This run uses the ASAP7 PDK with modified .lib files. The gates' delay, capacitance and power values were changed, so the results differ from those of the original ASAP7. The other PDK files (.lef, .gds, wire RC) are unchanged.

$ cat config.mk
export PLATFORM = asap7
export DESIGN_NAME = mem_access_stage
export DESIGN_NICKNAME = d
export VERILOG_FILES = /design/src/rtl/mem_access_stage.sv
export SDC_FILE = /design/constraint.sdc
export NUM_CORES = 1
export LEC_CHECK = 0
export BUFFER_PORTS_ARGS = -buffer_cell BUFx2_ASAP7_75t_R
export CORE_ASPECT_RATIO = 0.7
export CORE_UTILIZATION = 35
export CORNER = TC
export CTS_BUF_LIST = BUFx4_ASAP7_75t_R
export DETAILED_ROUTE_END_ITERATION = 6
export GPL_TIMING_DRIVEN = 0
export HOLD_SLACK_MARGIN = 15.0
export PLACE_DENSITY = 0.69
export SLEW_MARGIN = 20
export SYNTH_ARGS = -nofsm -noshare
export SYNTH_HDL_FRONTEND = slang
export SYNTH_SLANG_ARGS = --single-unit
export TC_NLDM_LIB_FILES = /design/modified/asap7sc7p5t_AO_RVT_TT_nldm_211120.lib /design/modified/asap7sc7p5t_INVBUF_RVT_TT_nldm_220122.lib /design/modified/asap7sc7p5t_OA_RVT_TT_nldm_211120.lib /design/modified/asap7sc7p5t_SIMPLE_RVT_TT_nldm_211120.lib /design/modified/asap7sc7p5t_SEQ_RVT_TT_nldm_220123.lib
$ cat constraint.sdc
# times in ps, capacitances in fF
create_clock -name clock -period 200 [get_ports clock]
set_input_delay 10 -clock clock [delete_from_list [all_inputs] [get_ports clock]]
set_output_delay 10 -clock clock [all_outputs]
set_load 2 [all_outputs]
$ cat src/rtl/mem_access_stage.sv
// MEM-stage data-memory access controller: issues one load/store per instruction over a
// req/ack handshake, stalls the pipeline while outstanding, flags misalignment and timeouts.
module mem_access_stage #(
  parameter int TIMEOUT = 16,
  parameter int CNT_W   = 5
) (
  input  logic        clock,
  input  logic        reset,
  input  logic        ex_valid,
  input  logic        ex_mem_read,
  input  logic        ex_mem_write,
  input  logic [1:0]  ex_store_option,
  input  logic [31:0] ex_addr,
  input  logic [31:0] ex_wdata,
  output logic        dm_req,
  output logic        dm_we,
  output logic [31:0] dm_addr,
  output logic [3:0]  dm_be,
  output logic [31:0] dm_wdata,
  input  logic        dm_ack,
  input  logic [31:0] dm_rdata,
  output logic [31:0] me_dout,
  output logic        stall,
  output logic        misalign_exc,
  output logic        bus_err
);

  typedef enum logic [1:0] {IDLE, REQ, DONE} state_t;

  localparam logic [CNT_W-1:0] LAST_CNT = CNT_W'(TIMEOUT - 1);

  state_t             state_q;
  logic [CNT_W-1:0]   cnt_q;
  logic               req_q;
  logic               we_q;
  logic [31:0]        addr_q;
  logic [3:0]         be_q;
  logic [31:0]        wdata_q;
  logic [31:0]        dout_q;
  logic               berr_q;

  logic               access;
  logic               is_word;
  logic               is_half;
  logic               misaligned;
  logic               start;
  logic [3:0]         be_d;
  logic [31:0]        wdata_d;

  // Reserved size code 3 behaves as a word access.
  assign access     = ex_mem_read | ex_mem_write;
  assign is_word    = (ex_store_option == 2'd0) | (ex_store_option == 2'd3);
  assign is_half    = (ex_store_option == 2'd1);
  assign misaligned = (is_word & (ex_addr[1:0] != 2'b00)) | (is_half & ex_addr[0]);
  assign start      = ex_valid & access & ~misaligned;

  always_comb begin
    be_d    = 4'b1111;
    wdata_d = ex_wdata;
    if (is_half) begin
      wdata_d = {2{ex_wdata[15:0]}};
      if (ex_mem_write) be_d = ex_addr[1] ? 4'b1100 : 4'b0011;
    end else if (!is_word) begin
      wdata_d = {4{ex_wdata[7:0]}};
      if (ex_mem_write) be_d = 4'b0001 << ex_addr[1:0];
    end
  end

  always_ff @(posedge clock or negedge reset) begin
    if (!reset) begin
      state_q <= IDLE;
      cnt_q   <= '0;
      req_q   <= 1'b0;
      we_q    <= 1'b0;
      addr_q  <= '0;
      be_q    <= '0;
      wdata_q <= '0;
      dout_q  <= '0;
      berr_q  <= 1'b0;
    end else begin
      case (state_q)
        IDLE: begin
          berr_q <= 1'b0;
          if (start) begin
            req_q   <= 1'b1;
            we_q    <= ex_mem_write;
            addr_q  <= {ex_addr[31:2], 2'b00};
            be_q    <= be_d;
            wdata_q <= wdata_d;
            cnt_q   <= '0;
            state_q <= REQ;
          end
        end
        REQ: begin
          cnt_q <= cnt_q + 1'b1;
          // An ack arriving on the final counted cycle still completes normally.
          if (dm_ack) begin
            req_q   <= 1'b0;
            dout_q  <= we_q ? 32'd0 : dm_rdata;
            state_q <= DONE;
          end else if (cnt_q == LAST_CNT) begin
            req_q   <= 1'b0;
            dout_q  <= 32'd0;
            berr_q  <= 1'b1;
            state_q <= DONE;
          end
        end
        DONE: begin
          // The finished instruction is still in EX/MEM this cycle, so no new start.
          berr_q  <= 1'b0;
          state_q <= IDLE;
        end
        default: state_q <= IDLE;
      endcase
    end
  end

  assign stall        = ((state_q == IDLE) & start) | (state_q == REQ);
  assign misalign_exc = (state_q == IDLE) & ex_valid & access & misaligned;
  assign dm_req       = req_q;
  assign dm_we        = we_q;
  assign dm_addr      = addr_q;
  assign dm_be        = be_q;
  assign dm_wdata     = wdata_q;
  assign me_dout      = dout_q;
  assign bus_err      = berr_q;

endmodule
$ cat asap7_excerpts/config.mk
# Excerpt of asap7/config.mk
# A value set with ?= is a default, which the design's own settings replace.
export DONT_USE_CELLS          = *x1p*_ASAP7* *xp*_ASAP7*
export DONT_USE_CELLS          += SDF* ICG*
export IO_PLACER_H             ?= M4
export IO_PLACER_V             ?= M5
export MIN_ROUTING_LAYER       ?= M2
export MIN_CLK_ROUTING_LAYER   ?= M4
export MAX_ROUTING_LAYER       ?= M7
$ cat asap7_excerpts/tech.lef
# Excerpt of asap7/lef/asap7_tech_1x_201209.lef
LAYER M1
  TYPE ROUTING ;
  DIRECTION VERTICAL ;
  PITCH 0.036 ;
  WIDTH 0.018 ;
END M1
LAYER M2
  TYPE ROUTING ;
  DIRECTION HORIZONTAL ;
  WIDTH 0.018 ;
  PITCH 0.045 0.036 ;
END M2
LAYER M3
  TYPE ROUTING ;
  DIRECTION VERTICAL ;
  PITCH 0.036 ;
  WIDTH 0.018 ;
END M3
LAYER M4
  TYPE ROUTING ;
  DIRECTION HORIZONTAL ;
  PITCH 0.048 ;
  WIDTH 0.024 ;
END M4
LAYER M5
  TYPE ROUTING ;
  DIRECTION VERTICAL ;
  PITCH 0.048 ;
  WIDTH 0.024 ;
END M5
LAYER M6
  TYPE ROUTING ;
  DIRECTION HORIZONTAL ;
  PITCH 0.064 ;
  WIDTH 0.032 ;
END M6
LAYER M7
  TYPE ROUTING ;
  DIRECTION VERTICAL ;
  PITCH 0.064 ;
  WIDTH 0.032 ;
  TYPE ROUTING ;
  DIRECTION VERTICAL ;
END M7
# Excerpt of asap7/lef/asap7sc7p5t_28_R_1x_220121a.lef
SITE asap7sc7p5t
  CLASS CORE ;
  SIZE 0.054 BY 0.270 ;
END asap7sc7p5t
$ cat asap7_excerpts/setRC.tcl
# Excerpt of asap7/setRC.tcl
# kohm/um and fF/um, for estimates until the routed wires are extracted.
set_layer_rc -layer M2 -resistance 4.62311E-02 -capacitance 1.84542E-01
set_layer_rc -layer M3 -resistance 3.63251E-02 -capacitance 1.53955E-01
set_layer_rc -layer M4 -resistance 2.03083E-02 -capacitance 1.89434E-01
set_layer_rc -layer M5 -resistance 1.93005E-02 -capacitance 1.71593E-01
set_layer_rc -layer M6 -resistance 1.18619E-02 -capacitance 1.76146E-01
set_layer_rc -layer M7 -resistance 1.25311E-02 -capacitance 1.47030E-01
set_wire_rc -signal -resistance 3.23151E-02 -capacitance 1.73323E-01
set_wire_rc -clock -resistance 5.13971E-02 -capacitance 1.44549E-01
$ cat asap7_excerpts/modified/cells.lib
/* modified .lib: these are not the original PDK's values */
/* Excerpt of the modified library that the flow read. It holds, for a selection of cell families,
   the type with the most total area after synthesis (run 1). Some cells of the worst setup path
   after layout (run 1) are included. Delay tables are given for some arcs of that path, cut to the
   rows and columns near its slews and loads. Of an arc's conditions, only those that set its delay
   on the path are kept. The other tables are samples, cut to their first index points. Units and
   nominal conditions, the same in each file, are given once. Other cells, attributes and tables are
   omitted. */
/* /design/modified/asap7sc7p5t_AO_RVT_TT_nldm_211120.lib (modified) */
library (asap7sc7p5t_AO_RVT_TT_nldm_211120) {
  delay_model : table_lookup;
  capacitive_load_unit (1,ff);
  leakage_power_unit : "1pW";
  time_unit : "1ps";
  voltage_unit : "1V";
  input_threshold_pct_fall : 50;
  input_threshold_pct_rise : 50;
  nom_voltage : 0.7;
  output_threshold_pct_fall : 50;
  output_threshold_pct_rise : 50;
  slew_lower_threshold_pct_fall : 10;
  slew_lower_threshold_pct_rise : 10;
  slew_upper_threshold_pct_fall : 90;
  slew_upper_threshold_pct_rise : 90;
  lu_table_template (delay_template_7x7_x1) {
    variable_1 : input_net_transition;
    variable_2 : total_output_net_capacitance;
  }
  power_lut_template (power_template_7x7_x1) {
    variable_1 : input_transition_time;
    variable_2 : total_output_net_capacitance;
  }
  cell (AO21x1_ASAP7_75t_R) {
    area : 0.08748;
    leakage_power () {
      value : 171.08;
    }
    pin (Y) {
      direction : output;
      function : "(A1 * A2) + (B)";
      timing () {
        related_pin : "B";
        timing_sense : positive_unate;
        timing_type : combinational;
        when : "(!A1 * A2)";
        cell_fall (delay_template_7x7_x1) {
          index_1 ("5, 10");
          index_2 ("1.44, 2.88");
          values ( \
            "22.1909, 27.0889", \
            "23.3522, 28.2473" \
          );
        }
      }
      internal_power () {
        related_pin : "B";
        when : "(!A1 * !A2)";
        rise_power (power_template_7x7_x1) {
          index_1 ("5, 10");
          index_2 ("0.72, 1.44");
          values ( \
            "0.0626646, 0.0651781", \
            "0.0600854, 0.0624569" \
          );
        }
      }
    }
    pin (A1) {
      direction : input;
      capacitance : 0.472621;
    }
    pin (A2) {
      direction : input;
      capacitance : 0.484517;
    }
    pin (B) {
      direction : input;
      capacitance : 0.485126;
    }
  }
}
/* /design/modified/asap7sc7p5t_INVBUF_RVT_TT_nldm_220122.lib (modified) */
library (asap7sc7p5t_INVBUF_RVT_TT_nldm_211120) {
  lu_table_template (delay_template_7x7_x1) {
    variable_1 : input_net_transition;
    variable_2 : total_output_net_capacitance;
  }
  power_lut_template (power_template_7x7_x1) {
    variable_1 : input_transition_time;
    variable_2 : total_output_net_capacitance;
  }
  cell (BUFx2_ASAP7_75t_R) {
    area : 0.0729;
    leakage_power () {
      value : 270.123;
    }
    pin (Y) {
      direction : output;
      function : "A";
    }
    pin (A) {
      direction : input;
      capacitance : 0.630449;
    }
  }
  cell (BUFx6f_ASAP7_75t_R) {
    area : 0.1458;
    pin (Y) {
      direction : output;
      function : "A";
      timing () {
        related_pin : "A";
        timing_sense : positive_unate;
        timing_type : combinational;
        cell_fall (delay_template_7x7_x1) {
          index_1 ("5, 10, 20, 40, 80");
          index_2 ("2.88, 5.76");
          values ( \
            "12.8432, 14.6645", \
            "14.3255, 16.1483", \
            "17.2209, 19.0179", \
            "22.0917, 23.9779", \
            "28.8186, 30.8718" \
          );
        }
      }
    }
    pin (A) {
      direction : input;
      capacitance : 1.41939;
    }
  }
  cell (INVx1_ASAP7_75t_R) {
    area : 0.04374;
    leakage_power () {
      value : 69.0644;
    }
    pin (Y) {
      direction : output;
      function : "!A";
      timing () {
        related_pin : "A";
        timing_sense : negative_unate;
        timing_type : combinational;
        cell_rise (delay_template_7x7_x1) {
          index_1 ("5, 10, 20");
          index_2 ("0.72, 1.44");
          values ( \
            "4.62779, 6.59364", \
            "5.82857, 7.78265", \
            "7.76744, 10.23" \
          );
        }
      }
      internal_power () {
        related_pin : "A";
        rise_power (power_template_7x7_x1) {
          index_1 ("5, 10");
          index_2 ("0.72, 1.44, 2.88");
          values ( \
            "0.134949, 0.13848, 0.140866", \
            "0.129023, 0.132354, 0.133374" \
          );
        }
      }
    }
    pin (A) {
      direction : input;
      capacitance : 0.570334;
    }
  }
}
/* /design/modified/asap7sc7p5t_OA_RVT_TT_nldm_211120.lib (modified) */
library (asap7sc7p5t_OA_RVT_TT_nldm_211120) {
  lu_table_template (delay_template_7x7_x1) {
    variable_1 : input_net_transition;
    variable_2 : total_output_net_capacitance;
  }
  cell (OA211x2_ASAP7_75t_R) {
    area : 0.11664;
    leakage_power () {
      value : 267.774;
    }
    pin (Y) {
      direction : output;
      function : "(A1 * B * C) + (A2 * B * C)";
      timing () {
        related_pin : "B";
        timing_sense : positive_unate;
        timing_type : combinational;
        when : "(A1 * !A2 * C)";
        cell_rise (delay_template_7x7_x1) {
          index_1 ("10, 20");
          index_2 ("1.44, 2.88, 5.76");
          values ( \
            "18.0221, 20.673, 25.1034", \
            "19.5529, 22.2025, 26.6285" \
          );
        }
      }
    }
    pin (A1) {
      direction : input;
      capacitance : 0.629639;
    }
    pin (A2) {
      direction : input;
      capacitance : 0.666811;
    }
    pin (B) {
      direction : input;
      capacitance : 0.508017;
    }
    pin (C) {
      direction : input;
      capacitance : 0.521746;
    }
  }
  cell (OAI21x1_ASAP7_75t_R) {
    area : 0.11664;
    pin (Y) {
      direction : output;
      function : "(!A1 * !A2) + (!B)";
      timing () {
        related_pin : "B";
        timing_sense : negative_unate;
        timing_type : combinational;
        when : "(!A1 * A2)";
        cell_rise (delay_template_7x7_x1) {
          index_1 ("10, 20, 40, 80");
          index_2 ("0.72, 1.44");
          values ( \
            "4.86562, 5.90424", \
            "6.43866, 7.85696", \
            "8.56493, 10.5855", \
            "11.4561, 14.2646" \
          );
        }
      }
    }
    pin (A1) {
      direction : input;
      capacitance : 1.435;
    }
    pin (A2) {
      direction : input;
      capacitance : 1.22872;
    }
    pin (B) {
      direction : input;
      capacitance : 1.61339;
    }
  }
}
/* /design/modified/asap7sc7p5t_SIMPLE_RVT_TT_nldm_211120.lib (modified) */
library (asap7sc7p5t_SIMPLE_RVT_TT_nldm_211120) {
  lu_table_template (delay_template_7x7_x1) {
    variable_1 : input_net_transition;
    variable_2 : total_output_net_capacitance;
  }
  cell (AND2x2_ASAP7_75t_R) {
    area : 0.08748;
    leakage_power () {
      value : 206.705;
    }
    pin (Y) {
      direction : output;
      function : "(A * B)";
      timing () {
        related_pin : "A";
        timing_sense : positive_unate;
        timing_type : combinational;
        cell_rise (delay_template_7x7_x1) {
          index_1 ("5, 10, 20");
          index_2 ("1.44, 2.88, 5.76");
          values ( \
            "11.3805, 13.4791, 17.1251", \
            "12.0899, 14.1822, 17.8422", \
            "13.442, 15.5306, 19.1814" \
          );
        }
      }
    }
    pin (A) {
      direction : input;
      capacitance : 0.410827;
    }
    pin (B) {
      direction : input;
      capacitance : 0.447374;
    }
  }
  cell (NAND2x1_ASAP7_75t_R) {
    area : 0.08748;
    leakage_power () {
      value : 124.993;
    }
    pin (Y) {
      direction : output;
      function : "(!A) + (!B)";
      timing () {
        related_pin : "B";
        timing_sense : negative_unate;
        timing_type : combinational;
        cell_fall (delay_template_7x7_x1) {
          index_1 ("5, 10, 20, 40");
          index_2 ("0.72, 1.44");
          values ( \
            "5.73962, 7.6206", \
            "7.16648, 9.04156", \
            "8.9899, 11.5357", \
            "11.3553, 14.8713" \
          );
        }
      }
    }
    pin (A) {
      direction : input;
      capacitance : 1.03969;
    }
    pin (B) {
      direction : input;
      capacitance : 1.03985;
    }
  }
  cell (NOR2x1_ASAP7_75t_R) {
    area : 0.08748;
    leakage_power () {
      value : 180.538;
    }
    pin (Y) {
      direction : output;
      function : "(!A * !B)";
      timing () {
        related_pin : "A";
        timing_sense : negative_unate;
        timing_type : combinational;
        cell_rise (delay_template_7x7_x1) {
          index_1 ("5, 10, 20");
          index_2 ("0.72, 1.44");
          values ( \
            "8.64141, 11.2537", \
            "10.0414, 12.6743", \
            "12.2642, 15.1939" \
          );
        }
      }
    }
    pin (A) {
      direction : input;
      capacitance : 1.08147;
    }
    pin (B) {
      direction : input;
      capacitance : 1.09855;
    }
  }
  cell (OR3x1_ASAP7_75t_R) {
    area : 0.08748;
    leakage_power () {
      value : 200.537;
    }
    pin (Y) {
      direction : output;
      function : "(A) + (B) + (C)";
      timing () {
        related_pin : "A";
        timing_sense : positive_unate;
        timing_type : combinational;
        cell_fall (delay_template_7x7_x1) {
          index_1 ("5, 10");
          index_2 ("1.44, 2.88");
          values ( \
            "32.2744, 38.8083", \
            "33.4194, 39.9325" \
          );
        }
      }
    }
    pin (A) {
      direction : input;
      capacitance : 0.603339;
    }
    pin (B) {
      direction : input;
      capacitance : 0.564123;
    }
    pin (C) {
      direction : input;
      capacitance : 0.564415;
    }
  }
  cell (TIEHIx1_ASAP7_75t_R) {
    area : 0.04374;
    leakage_power () {
      value : 2.04302;
    }
    pin (H) {
      direction : output;
      function : "1";
    }
  }
  cell (XNOR2x2_ASAP7_75t_R) {
    area : 0.16038;
    leakage_power () {
      value : 319.325;
    }
    pin (Y) {
      direction : output;
      function : "(A * B) + (!A * !B)";
      timing () {
        related_pin : "A";
        timing_sense : positive_unate;
        timing_type : combinational;
        when : "B";
        cell_rise (delay_template_7x7_x1) {
          index_1 ("5, 10, 20");
          index_2 ("1.44, 2.88");
          values ( \
            "13.183, 15.4078", \
            "13.8781, 16.1026", \
            "15.2315, 17.4487" \
          );
        }
      }
    }
    pin (A) {
      direction : input;
      capacitance : 1.07965;
    }
    pin (B) {
      direction : input;
      capacitance : 1.04379;
    }
  }
}
/* /design/modified/asap7sc7p5t_SEQ_RVT_TT_nldm_220123.lib (modified) */
library (asap7sc7p5t_SEQ_RVT_TT_nldm_220123) {
  lu_table_template (delay_template_7x7) {
    variable_1 : input_net_transition;
    variable_2 : total_output_net_capacitance;
  }
  power_lut_template (passive_power_template_7x1) {
    variable_1 : input_transition_time;
  }
  cell (DFFASRHQNx1_ASAP7_75t_R) {
    area : 0.37908;
    leakage_power () {
      value : 441.489;
    }
    pin (QN) {
      direction : output;
      function : "IQN";
      timing () {
        related_pin : "CLK";
        timing_sense : non_unate;
        timing_type : rising_edge;
        cell_rise (delay_template_7x7) {
          index_1 ("20, 40");
          index_2 ("0.72, 1.44");
          values ( \
            "43.4019, 47.4076", \
            "47.6978, 51.6913" \
          );
        }
      }
    }
    pin (CLK) {
      direction : input;
      capacitance : 0.41198;
      internal_power () {
        when : "(!D * !RESETN * !SETN * !QN)";
        rise_power (passive_power_template_7x1) {
          index_1 ("5, 10");
          values ( \
            "0.18424, 0.182235" \
          );
        }
      }
    }
    pin (D) {
      direction : input;
      capacitance : 0.499894;
    }
    pin (RESETN) {
      direction : input;
      capacitance : 0.658413;
    }
    pin (SETN) {
      direction : input;
      capacitance : 0.960711;
    }
    ff (IQN,IQNN) {
      clear : "!SETN";
      clocked_on : "CLK";
      next_state : "!D";
      preset : "!RESETN";
    }
  }
}
The following results are with the modified .lib, not the original.
# Yosys cells after proc, flatten, opt, wreduce, memory -nomap -nowiden
# Index checks and enable logic that the tools add are counted.
[word_totals]
register_bits = 108
input_bits = 104
[op_classes]
mux = 23
eq_ne = 9
shifts = 1
addsub = 1
n_reduce_logical = 13
bitwise_logic = 13
[ops]
columns = ["operator", "count"]
rows = [
  ["$mux W32", 5],
  ["$mux W4", 5],
  ["$pmux W5 S2", 1],
  ["$and A1 B1 Y1", 8],
  ["$reduce_and A2 Y1", 4],
  ["$reduce_bool A2 Y1", 4],
  ["$mux W2", 3],
  ["$ne A2 B2 Y1 const B", 3],
  ["$reduce_and A3 Y1", 2],
  ["$add A5 B1 Y5 const B", 1],
  ["$eq A5 B4 Y1 const B", 1],
  ["$mux W1", 5],
  ["$mux W5", 1],
  ["$eq A2 B1 Y1 const B", 2],
  ["$eq A2 B2 Y1 const B", 2],
  ["$logic_not A2 Y1", 2],
  ["$or A1 B1 Y1", 4],
  ["$pmux W1 S2", 2],
  ["$pmux W2 S2", 1],
  ["$shl A1 B2 Y4 const A", 1],
  ["$ne A3 B3 Y1 const B", 1],
  ["$reduce_or A2 Y1", 1],
  ["$not A1 Y1", 1],
]

# Logic depth before layout (Yosys ltp)
# Gate-level depths: netlist (run 1).
[depth]
ltp_word = 8
ltp_mapped = 8

# Worst setup path before layout (run 1)
# OpenSTA, ideal clock, no wires.
[synth_path]
kind = "in2reg"
start = "input ex_store_option[0]"
end = "register wdata_q[24], in the netlist dm_wdata[24]"
required_time_ps = 185.0
arrival_time_ps = 168.9
path_stages = 8
n_path_buf = 3
setup_ps = 15.0
setup_slack_ps = 16.1
cell_sequence = "BUFx6f -> INVx4 -> OR3x1 -> AO21x1 -> BUFx6f -> BUFx6f -> OR3x1 -> OAI21x1"
[synth_between]
elab_chain_len = 7
elab_cells_between_ends = 12
classes_between = "eq/ne: 2; mux: 2; bitwise: 6; reduce/logical: 2"
[synth_rtl]
columns = ["element", "line", "source"]
rows = [
  ["start, declared", "12", "input logic [1:0] ex_store_option,"],
  ["$eq A2 B2 Y1 or $logic_not A2 Y1 (tied branches)", "52", "assign is_word = (ex_store_option == 2'd0) | (ex_store_option == 2'd3);"],
  ["$or A1 B1 Y1", "52", ""],
  ["$and A1 B1 Y1", "54", "assign misaligned = (is_word & (ex_addr[1:0] != 2'b00)) | (is_half & ex_addr[0]);"],
  ["$or A1 B1 Y1", "54", ""],
  ["$not A1 Y1", "55", "assign start = ex_valid & access & ~misaligned;"],
  ["$and A1 B1 Y1", "55", ""],
  ["$reduce_and A2 Y1 (no source line)", "-", ""],
  ["end signal, assigned", "89", "wdata_q <= wdata_d;"],
  ["end, declared", "38", "logic [31:0] wdata_q;"],
]
# Several ways; a longest one is shown, not always the timed one.
# A chain may end at the register's enable or synchronous reset.

# Worst setup path after layout (run 1)
[layout_path]
start = "register state_q[0]"
end = "register wdata_q[31], in the netlist dm_wdata[31]"
[layout_between]
elab_chain_len = 2
[layout_rtl]
columns = ["element", "line", "source"]
rows = [
  ["start, declared", "32", "state_t state_q;"],
  ["start signal, assigned", "71", "state_q <= IDLE;"],
  ["start signal, assigned", "91", "state_q <= REQ;"],
  ["start signal, assigned", "100", "state_q <= DONE;"],
  ["$logic_not A2 Y1", "81", "case (state_q)"],
  ["$reduce_and A2 Y1 (no source line)", "-", ""],
]
# Every way passes these cells.

# Cells and area after synthesis (run 1), for the excerpt's cell types
[synth_cells_by_type]
columns = ["cell", "count", "area_um2"]
rows = [
  ["DFFASRHQNx1", 108, 40.941],
  ["INVx1", 128, 5.599],
  ["AO21x1", 56, 4.899],
  ["AND2x2", 54, 4.724],
  ["OA211x2", 20, 2.333],
  ["NAND2x1", 22, 1.925],
  ["OR3x1", 17, 1.487],
  ["OAI21x1", 12, 1.400],
  ["BUFx2", 15, 1.094],
  ["NOR2x1", 9, 0.787],
  ["BUFx6f", 4, 0.583],
  ["XNOR2x2", 1, 0.160],
  ["TIEHIx1", 1, 0.044],
  ["types not in the excerpt (12)", 100, 10.848],
  ["all cells", 547, 76.822],
]

# Cell delays on the worst setup path of the routed design (run 1)
# Extracted parasitics: loads include the wires, and delays are computed at the effective capacitance, not at the whole load.
[layout_launch]
kind = "reg2reg"
launch_clock_arrival_ps = 54.4
[layout_arcs]
columns = ["cell", "arc", "edges", "input_wire_delay_ps", "input_slew_ps", "fanout", "load_cap_fF", "arc_delay_ps", "t_out_ps"]
rows = [
  ["DFFASRHQNx1", "CLK->QN", "rise->rise", 0.0, 24.0, 2, 1.24, 47.1, 101.6],
  ["OA211x2", "B->Y", "rise->rise", 0.1, 18.6, 2, 1.82, 20.0, 121.6],
  ["NAND2x1", "B->Y", "rise->fall", 0.2, 10.3, 1, 0.55, 6.8, 128.6],
  ["AO21x1", "B->Y", "fall->fall", 0.0, 8.7, 2, 2.13, 25.4, 154.0],
  ["BUFx6f", "A->Y", "fall->fall", 0.1, 18.1, 2, 4.10, 17.3, 171.4],
  ["BUFx4f", "A->Y", "fall->fall", 0.2, 7.9, 11, 18.52, 21.9, 193.5],
  ["BUFx6f", "A->Y", "fall->fall", 9.4, 43.1, 5, 4.01, 23.2, 226.1],
  ["OR3x1", "A->Y", "fall->fall", 0.3, 8.8, 1, 1.67, 34.1, 260.6],
  ["OAI21x1", "B->Y", "fall->rise", 0.1, 20.5, 1, 0.55, 6.2, 266.8],
]
[layout_capture]
arrival_time_ps = 266.9
required_time_ps = 240.6
setup_slack_ps = -26.3

The following results are with the modified .lib, not the original.
==> results of run 1 <==
[power by group through the flow]
stage | Combinational, mW | Sequential [mW] | Clock, mW
2_1_floorplan | 0.580 | 0.675 | 0
3_3_place_gp | 0.948 | 0.682 | 0
3_5_place_dp | 0.960 | 0.685 | 0
4_1_cts | 1.05 | 0.672 | 0.327
5_1_grt | 1.17 | 0.684 | 0.347
6_report | 1.12 | 0.675 | 0.322
[area by class of cell]
class / instances / area [sq um]
Buffer: 29 / 3.44
Clock buffer: 11 / 1.12
Clock inverter: 5 / 0.437
Fill cell: 1019 / 87.7
Inverter: 130 / 5.79
Multi-Input combinational cell: 278 / 27.4
Sequential cell: 108 / 40.9
Tap cell: 90 / 2.62
Tie cell: 110 / 4.81
Timing Repair Buffer: 541 / 40.2
[stage by stage]
| step | std cells | setup slack [ps] | cell area (sq um) | hold slack (ps) |
|---|---|---|---|---|
| floorplan | 655 | 16.1 | 81.5 | -6.29 |
| global route | 1302 | -31.6 | 127 | 15.3 |
| finish | 1302 | -26.3 | 127 | 18.3 |
| CTS | 1167 | -23.1 | 117 | -15.4 |
| global placement | 950 | 0.185 | 99.1 | 31.9 |
| detailed placement | 952 | 0.764 | 99.9 | 19.1 |
[synthesized netlist by cell type]
master       instances
INVx1              128
DFFASRHQNx1        108
AO21x1              56
AND2x2              54
AO22x1              32
NAND2x1             22
OA211x2             20
OA21x2              20
OR3x1               17
AND3x1              15
BUFx2               15
OAI21x1             12
OR2x2               10
BUFx3                9
NOR2x1               9
AOI21x1              5
BUFx6f               4
AND4x1               3
INVx4                2
BUFx12f              1
OR4x1                1
TIEHIx1              1
TIELOx1              1
XNOR2x2              1
XOR2x2               1
[how the worst min path moves through the flow]
stage	depth (start not counted)	slack, ps	to
after floorplan	0	-6	bus_err
after global placement	2	32	dm_addr[29]
after detailed placement	1	19	dm_addr[28]
after CTS	3	-15	me_dout[4]
after global routing	6	15	dm_wdata[6]
final	6	18	dm_wdata[5]
[logic make-up after synthesis]
logic type                after synthesis  share of synthesized area, %
AOI/OAI and AO/OA                     145                          20.1
xor gates and xnor gates                2                         0.418
buffers and inverters                 159                          11.1
DFF                                   108                          53.3
other                                   2                         0.114
and+or+nand+nor                       131                          15.0
[repair_timing]
action,4_1_cts,5_1_grt
pin swaps,2,1
gates cloned,0,2
hold buffers,195,133
gates resized for setup,15,13
endpoints found under the setup margin,25,85
hold endpoints to repair,164,76
setup buffers,4,0
[sequential cells by signal, indices dropped and copies added (netlist names)]
| register | count |
|---|---|
| cnt_q | 5 |
| dm_wdata | 32 |
| dm_we | 1 |
| dm_be | 4 |
| state_q | 2 |
| dm_addr | 30 |
| bus_err | 1 |
| me_dout | 32 |
| dm_req | 1 |
[routing by layer]
metal	wire length (microns)	GRT usage [%]	vias to the layer above
M1	-	-	2930
M2	914	23.0	4121
M3	1160	16.6	609
M4	306	3.59	121
M5	121	2.96	0
M6	0	0	0
M7	0	0	-
[worst register-to-register path, delay by kind of cell, from the launching register on]
kind	cells	stage delay [ps]
buf+inv	3	72
compound gates	3	52
flops	1	47
simple gates	2	41
==> results.ini, run 1 <==
[critical_path]
path_common_cell = BUFx6f
reg2reg_depth = 8
cp-startpoint = state_q[0]
slowest_stage = DFFASRHQNx1
r2r_end = dm_wdata[31]
worstPathRequired_ps = 241
critical_path_class = flip-flop to flip-flop
cp_top_family = buffers and inverters
crit_arrival_ps = 267
end_kind = flip-flop
cp.depth = 8
crit_buf_inv = 3
cp_cell_sequence = OA211x2, NAND2x1, AO21x1, BUFx6f, BUFx4f, BUFx6f, OR3x1, OAI21x1
cp_slowest_stage_delay_ps = 47
r2r_slack_ps = -26
endpoint = dm_wdata[31]
timing.rr.start = state_q[0]
cp_max_fo = 11
startpoint_type = flip-flop

[synthesis]
netlist_instances = 547
ys_seq_elements = 108
yosysTopAreaCell = DFFASRHQNx1
ys.warnings.count = 1
yosys.cell_types.count = 25
synth_area_sq_um = 76.8
netlist.area_leader.share_pct = 53.3
syn_avg_cell_area_sq_um = 0.140
seq_area_frac_synth_pct = 53.3
synth_area_leaders = DFFASRHQNx1, INVx1, AO21x1, AND2x2, AO22x1

[power_and_ir_drop]
power_mw = 2.12
p_int_mw = 1.28
power_switching_share_pct = 39.8
ir_worst_vdd_mv = 5.40
switchingPower_uw = 844
clkPwrFrac_pct = 15.2
power_leakage_nw = 166
pwr-share-comb_pct = 52.9
seqPwrFrac_pct = 31.8
powerDensity_nw_per_um2 = 16700

[die]
die_area_sq_um = 284
rows = 45
initial_core_util_pct = 35.8
io_pins = 209
fp.dieW_microns = 19.7
die_h_microns = 14.4
coreArea_sq_um = 215

[global_route]
track_usage_pct = 9.33
overflow = 0
grt_pass1_wl_microns = 3340
grt_pass1_vias = 6588
grt_max_degree = 46

[timing]
hold_violations = 0
finalSetupTns_ps = -1160
tightestPinTransition_ps = 109
max_freq_mhz = 4420
fin_ws_ps = -26.3
layout_min_cycle_time_ps = 226
finalSetupViolCount = 69
finClkSkew_ps = 4.33
period_share_pct = 113
finalMaxSlewViolations = 0
slew_headroom_pct = 66.0
rsz0062_at_grt = true

[status]
status = finished, violations left
violations = setup timing

[cts]
clk_latency_ps = 54
clk_pin_slew_ps = 24
cts_sinks = 108
cts_tree = done
cts.htree.levels = 3
cts_root_buffer = BUFx4
cts_max_path_buffers = 2
cts_inserted_buffers = 9

[final_layout]
syn_to_final_growth_pct = 65.1
drive_gt1_share_pct = 57.4
final_cell_mix = BUFx2, INVx1, DFFASRHQNx1, TIEHIx1, AO21x1
final_common_cell = BUFx2
utilization_pct = 59.1
fin_nets = 1311
antenna_cells = 0

[drt]
drt_iter0_drc = 156
drt-pass1-iter-count = 4
ant_nets = 0
drt_wl_total_microns = 2500
vias_per_cell = 5.98
drc = 0
vias = 7781
wl_per_cell_microns = 1.92

[worst_hold_path]
hp-start = ex_wdata[5]
hold_path.class = input port to flip-flop

[placed_design]
port_buffers = 205
gp_congestion = 0.565
hpwl_microns = 1610

[flow_run]
cap_violations = 0

No activity file was read; power rests on OpenSTA's default activity.
==> inputs of run 2 (changes only) <==
--- a/config.mk
+++ b/config.mk
@@ -6,14 +6,14 @@
 export NUM_CORES = 1
 export LEC_CHECK = 0
 export BUFFER_PORTS_ARGS = -buffer_cell BUFx2_ASAP7_75t_R
-export CORE_ASPECT_RATIO = 0.7
+export CORE_ASPECT_RATIO = 1.5
 export CORE_UTILIZATION = 35
 export CORNER = TC
 export CTS_BUF_LIST = BUFx4_ASAP7_75t_R
 export DETAILED_ROUTE_END_ITERATION = 6
 export GPL_TIMING_DRIVEN = 0
 export HOLD_SLACK_MARGIN = 15.0
-export PLACE_DENSITY = 0.69
+export PLACE_DENSITY = 0.67
 export SLEW_MARGIN = 20
 export SYNTH_ARGS = -nofsm -noshare
 export SYNTH_HDL_FRONTEND = slang
The following results are with the modified .lib, not the original.
==> run 2 against run 1 <==
  * The flow still finishes with violations (setup timing)
  * Largest power group unchanged
  * Critical path depth did not move
  * Non-clock buffer count rose by 8
  * Critical path type unchanged
  * Clock power fell by 4%
  * Die area barely moved
  * Core utilization rose by 0.61 points
  * Wire length fell by 2.3%
  * Worst setup slack improved by 0.20 ps
  * First-iteration DRC count fell by 3.8%
  * Cell count rose by 3.8%
  * Sequential power barely moved
  * Sequential cell count did not move
  * Design area rose by 1.0%
==> results.ini, run 2 (same netlist as run 1, synthesis figures left out) <==
[cts]
clk_pin_slew_ps = 25  ; about the same
cts_sinks = 108  ; unchanged
cts.htree.levels = 3  ; unchanged
cts_inserted_buffers = 9  ; unchanged
cts_tree = done
clk_latency_ps = 55  ; about the same
cts_root_buffer = BUFx4
cts_max_path_buffers = 2  ; unchanged

[drt]
vias_per_cell = 5.69  ; -4.8%
drt-pass1-iter-count = 3  ; -1
ant_nets = 0  ; unchanged
drt_iter0_drc = 150  ; -3.8%
drc = 0  ; unchanged
vias = 7691  ; -1.2%
wl_per_cell_microns = 1.81  ; -5.9%
drt_wl_total_microns = 2440  ; -2.3%

[critical_path]
cp_top_family = buffers and inverters
cp_max_fo = 10  ; -1
worstPathRequired_ps = 241  ; about the same
cp_slowest_stage_delay_ps = 47  ; about the same
slowest_stage = DFFASRHQNx1
cp_cell_sequence = OA211x2, NAND2x1, AO21x1, BUFx6f, BUFx3, BUFx6f, OR3x1, OAI21x1
cp.depth = 8  ; unchanged
path_common_cell = BUFx6f
crit_buf_inv = 3  ; unchanged
timing.rr.start = state_q[0]
r2r_end = dm_wdata[24]
reg2reg_depth = 8  ; unchanged
critical_path_class = flip-flop to flip-flop
r2r_slack_ps = -26  ; about the same
crit_arrival_ps = 267  ; about the same
startpoint_type = flip-flop
end_kind = flip-flop

[status]
status = finished, violations left
violations = setup timing

[timing]
finalSetupViolCount = 69  ; unchanged
max_freq_mhz = 4420  ; about the same
finalMaxSlewViolations = 0  ; unchanged
fin_ws_ps = -26.1  ; +0.203 ps
finClkSkew_ps = 4.69  ; +0.357 ps
rsz0062_at_grt = true
layout_min_cycle_time_ps = 226  ; -0.203 ps
period_share_pct = 113  ; about the same
hold_violations = 0  ; unchanged
tightestPinTransition_ps = 77.7  ; -31.0 ps
slew_headroom_pct = 75.7  ; +9.7 points

[die]
io_pins = 209  ; unchanged
rows = 66  ; +47%
coreArea_sq_um = 215  ; about the same
die_area_sq_um = 284  ; about the same
die_h_microns = 20.1  ; +40%
fp.dieW_microns = 14.1  ; -28%
initial_core_util_pct = 35.8  ; about the same

[final_layout]
syn_to_final_growth_pct = 66.8
fin_cells = 1352  ; +3.8%
antenna_cells = 0  ; unchanged
drive_gt1_share_pct = 57.7  ; +0.28 points
fin_nets = 1319  ; +0.61%
final_cell_mix = BUFx2, INVx1, DFFASRHQNx1, TIEHIx1, AO21x1
final_common_cell = BUFx2

[worst_hold_path]
whs_endpoint = dm_wdata[5]
hp-start = ex_wdata[5]
hold_path.class = input port to flip-flop
worst_hold_path.num_cells = 6  ; unchanged

[flow_run]
cap_violations = 0  ; unchanged

[global_route]
grt_pass1_wl_microns = 3340  ; about the same
track_usage_pct = 9.36  ; +0.030 points
grt_pass1_vias = 6687  ; +1.5%
overflow = 0  ; unchanged
grt_max_degree = 47  ; +2.2%

[power_and_ir_drop]
ir_worst_vdd_mv = 5.01  ; -7.3%
power_leakage_nw = 164  ; -0.94%
powerDensity_nw_per_um2 = 16400  ; -1.9%

[placed_design]
port_buffers = 205  ; unchanged
gp_congestion = 0.545  ; -3.6%
pre_cts_ws_ps = 0.122  ; -0.642 ps
hpwl_microns = 1560  ; -3.3%
dp_cells = 994  ; +4.4%

[run 2: cell count changes in the layout (fill, tap and decap cells not counted)]
cell,previous run,this run
BUFx2,545,555
BUFx3,6,11
BUFx6f,8,4
BUFx4f,6,4
INVx2,0,2
INVx5,4,2
BUFx12f,3,2
BUFx16f,1,0
BUFx24,1,2
BUFx4,11,10
INVx4,2,3
[run 2: per-stage QoR]
step	instance area (sq um)	hold WS [ps]	util (%)	power (mW)	TNS [ps]
floorplan	81.5	-6.29	-	1.25	0
global placement	100	31.8	46.8	1.63	-4.17
detailed placement	101	16.5	47.2	1.64	0
CTS	118	-17.1	55.1	2.04	-1289
global route	128	16.8	59.7	2.18	-1848
finish	128	18.8	59.7	2.10	-1302
[run 2: power breakdown]
group	total (mW)	internal, mW	switching [mW]
clock	0.308	0.107	0.202
sequential	0.675	0.599	0.0761
combinational	1.12	0.558	0.559
total	2.10	1.26	0.837
[run 2: cell type report]
type | count | area (sq um)
Clock inverter | 6 | 0.452
Buffer | 29 | 3.03
Timing Repair Buffer | 549 | 40.8
Multi-Input combinational cell | 278 | 27.4
Tie cell | 110 | 4.81
Sequential cell | 108 | 40.9
Tap cell | 132 | 3.85
Inverter | 130 | 5.77
Fill cell | 1013 | 86.4
Clock buffer | 10 | 1.02
[run 2: metal layers]
layer	vias up	part of all wire, %	GRT usage [%]	wire (microns)
M7	-	0	0	0
M6	0	0	0	0
M5	0	5.1	4.12	124
M4	130	8.6	1.99	209
M3	511	55	20.9	1330
M2	4104	32	18.3	776
M1	2946	-	-	-
[run 2: worst max-delay path by stage]
stage / startpoint / slack, ps / to
after floorplan: ex_store_option[0] / 16 / dm_wdata[24]
final: state_q[0] / -26 / dm_wdata[24]
after global placement: cnt_q[2] / -1 / me_dout[6]
after detailed placement: cnt_q[2] / 0.1 / me_dout[4]
after global routing: state_q[0] / -36 / stall
after CTS: state_q[0] / -28 / stall
[run 2: worst register-to-register path: stages, from the launching register on]
cell,delay [ps]
DFFASRHQNx1,47
OA211x2,20
NAND2x1,7
AO21x1,26
BUFx6f,17
BUFx3,26
BUFx6f,27
OR3x1,35
OAI21x1,7
[run 2: timing repair]
action | CTS | global route
endpoints found under the hold margin | 163 | 82
gates resized for setup | 9 | 3
endpoints found under the setup margin | 37 | 98
setup buffers | 4 | 0
hold buffers | 204 | 134
pin swaps | 2 | 0
==> inputs of run 3 (changes only) <==
==> constraint.sdc (replaced) <==
# times in ps, capacitances in fF
create_clock -name clock -period 280 [get_ports clock]
set_input_delay 14 -clock clock [delete_from_list [all_inputs] [get_ports clock]]
set_output_delay 14 -clock clock [all_outputs]
set_load 2 [all_outputs]
The following results are with the modified .lib, not the original.
==> run 3 against run 2 <==
  * The run now ends clean
  * Total power is 26% lower
  * Design area is 2.4% lower
  * First-iteration DRC count is 13% lower
  * Worst setup slack better by 50 ps
  * Clock power is 28% lower
  * Non-clock buffer count is 35 lower
==> results.ini, run 3 (same netlist as run 1, synthesis figures left out) <==
[status]
status = complete, no violations

[global_route]
track_usage_pct = 9.36  ; about the same
grt_max_degree = 47  ; unchanged
overflow = 0  ; unchanged
grt_pass1_vias = 6706  ; +0.28%
grt_pass1_wl_microns = 3350  ; +0.21%

[final_layout]
antenna_cells = 0  ; unchanged
utilization_pct = 58.3  ; -1.4 points
nFillCells = 1059  ; +4.5%
drive_gt1_share_pct = 56.2  ; -1.5 points
syn_to_final_growth_pct = 62.8
regArea_sq_um = 40.9  ; unchanged
multi_input_area_sq_um = 27.3  ; -0.48%
fin_nets = 1284  ; -2.7%
final_common_cell = BUFx2
final_cell_mix = BUFx2, INVx1, DFFASRHQNx1, TIEHIx1, AO21x1

[power_and_ir_drop]
power_leakage_nw = 159  ; -3.1%
powerDensity_nw_per_um2 = 12500  ; -24%
ir_worst_vdd_mv = 4.07  ; -19%
power_mw = 1.56  ; -26%

[drt]
drt_iter0_drc = 130  ; -13%
wl_m3_microns = 1220  ; -8.3%
wl_m2_microns = 736  ; -5.2%
routed-wl-m4_microns = 197  ; -5.7%
drc = 0  ; unchanged
vias_per_cell = 5.66  ; -0.51%
ant_nets = 0  ; unchanged
vias = 7454  ; -3.1%
wl_per_cell_microns = 1.74  ; -3.5%
top_layer = M5
drt-pass1-iter-count = 4  ; +1
drt_wl_total_microns = 2300  ; -6.0%

[timing]
hold_slack_ps = 16.4  ; -2.32 ps
layout_min_cycle_time_ps = 256
finalSetupTns_ps = 0  ; +1302 ps
max_freq_mhz = 3910
slew_headroom_pct = 75.7  ; about the same
finalMaxSlewViolations = 0  ; unchanged
hold_violations = 0  ; unchanged
finClkSkew_ps = 4.85  ; +0.162 ps
finalSetupViolCount = 0  ; -100%
period_share_pct = 91.3
rsz0062_at_grt = false
tightestPinTransition_ps = 77.8  ; +0.0402 ps

[cts]
cts_inserted_buffers = 9  ; unchanged
cts_tree = done
cts.htree.levels = 3  ; unchanged
clk_latency_ps = 55  ; about the same
cts_max_path_buffers = 2  ; unchanged
cts_setup_buffers = 0  ; -4
cts_root_buffer = BUFx4
clk_pin_slew_ps = 26  ; about the same
cts_sinks = 108  ; unchanged

[flow_run]
cap_violations = 0  ; unchanged

[critical_path]
end_kind = output port
crit_arrival_ps = 242  ; -25 ps
reg2reg_depth = 7  ; -1
cp_max_fo = 10  ; unchanged
critical_path_class = flip-flop to output port
r2r_end = me_dout[2]
slowest_stage = DFFASRHQNx1
r2r_slack_ps = 66  ; +92 ps
path_common_cell = NAND2x1
timing.rr.start = cnt_q[2]
startpoint_type = flip-flop
cp_slowest_stage_delay_ps = 49  ; +2 ps
cp_cell_sequence = OA211x2, NAND2x1, AO21x1, BUFx6f, BUFx3, NAND2x1, BUFx2
worstPathRequired_ps = 266  ; +25 ps

[worst_hold_path]
worst_hold_path.num_cells = 5  ; -1
hp-start = ex_addr[14]
hold_path.class = input port to flip-flop
whs_endpoint = dm_addr[14]

[die]
coreArea_sq_um = 215  ; unchanged
rows = 66  ; unchanged
die_area_sq_um = 284  ; unchanged
fp.dieW_microns = 14.1  ; unchanged
die_h_microns = 20.1  ; unchanged
initial_core_util_pct = 35.8  ; unchanged
io_pins = 209  ; unchanged

[placed_design]
port_buffers = 205  ; unchanged
hpwl_microns = 1560  ; unchanged
gp_congestion = 0.545  ; unchanged

[run 3: cell types whose count changed in the layout (fill, tap and decap cells not counted), sizes merged]
cell  previous run  this run
BUF            588       553
[run 3: area by class of cell]
type / count / share of cell area (%)
buffer: 29 / 2.18
multi-input combinational: 278 / 21.8
sequential: 108 / 32.7
tap: 132 / 3.08
clock inverter: 6 / 0.361
inverter: 130 / 4.62
timing repair buffer: 514 / 30.6
tie: 110 / 3.85
clock buffer: 10 / 0.816
[run 3: how the worst max path moves through the flow]
stage	startpoint	endpoint	slack (ps)	cells after the start
2_1_floorplan	ex_store_option[0]	dm_wdata[24]	92	8
3_3_place_gp	ex_store_option[0]	dm_wdata[24]	77	8
3_5_place_dp	ex_store_option[0]	dm_wdata[31]	78	8
4_1_cts	state_q[0]	stall	20	7
5_1_grt	state_q[0]	stall	11	7
6_report	state_q[0]	stall	24	7
[run 3: report_power, final]
group / total, mW / internal [mW] / switching, mW
Sequential: 0.481 / 0.428 / 0.0534
Clock: 0.221 / 0.0762 / 0.145
Combinational: 0.861 / 0.451 / 0.410
Total: 1.56 / 0.955 / 0.608
[run 3: per-stage QoR]
step / cells / cell area [sq um] / worst slack (ps)
final: 1317 / 125 / 24.3
after global routing: 1317 / 125 / 10.6
after CTS: 1213 / 118 / 19.9
after detailed placement: 994 / 101 / 77.7
after global placement: 992 / 100 / 77.4
after floorplan: 655 / 81.5 / 92.1
[run 3: timing repair]
item                                   in CTS  in global routing
gates resized for setup                     0                  0
endpoints found under the hold margin     163                 68
hold buffers                              203                104
[run 3: per-layer routing]
layer,up-vias,track usage [%]
M7,-,0
M6,0,0
M5,0,4.20
M4,132,2.06
M3,501,20.6
M2,3945,18.6
M1,2876,-
[run 3: critical path: cells and delay by family, from the launching register on]
kind | cells | cell delay, ps
AO/OA/AOI/OAI | 2 | 50
buffers and inverters | 3 | 66
flip-flops | 1 | 49
AND/OR/NAND/NOR | 2 | 18
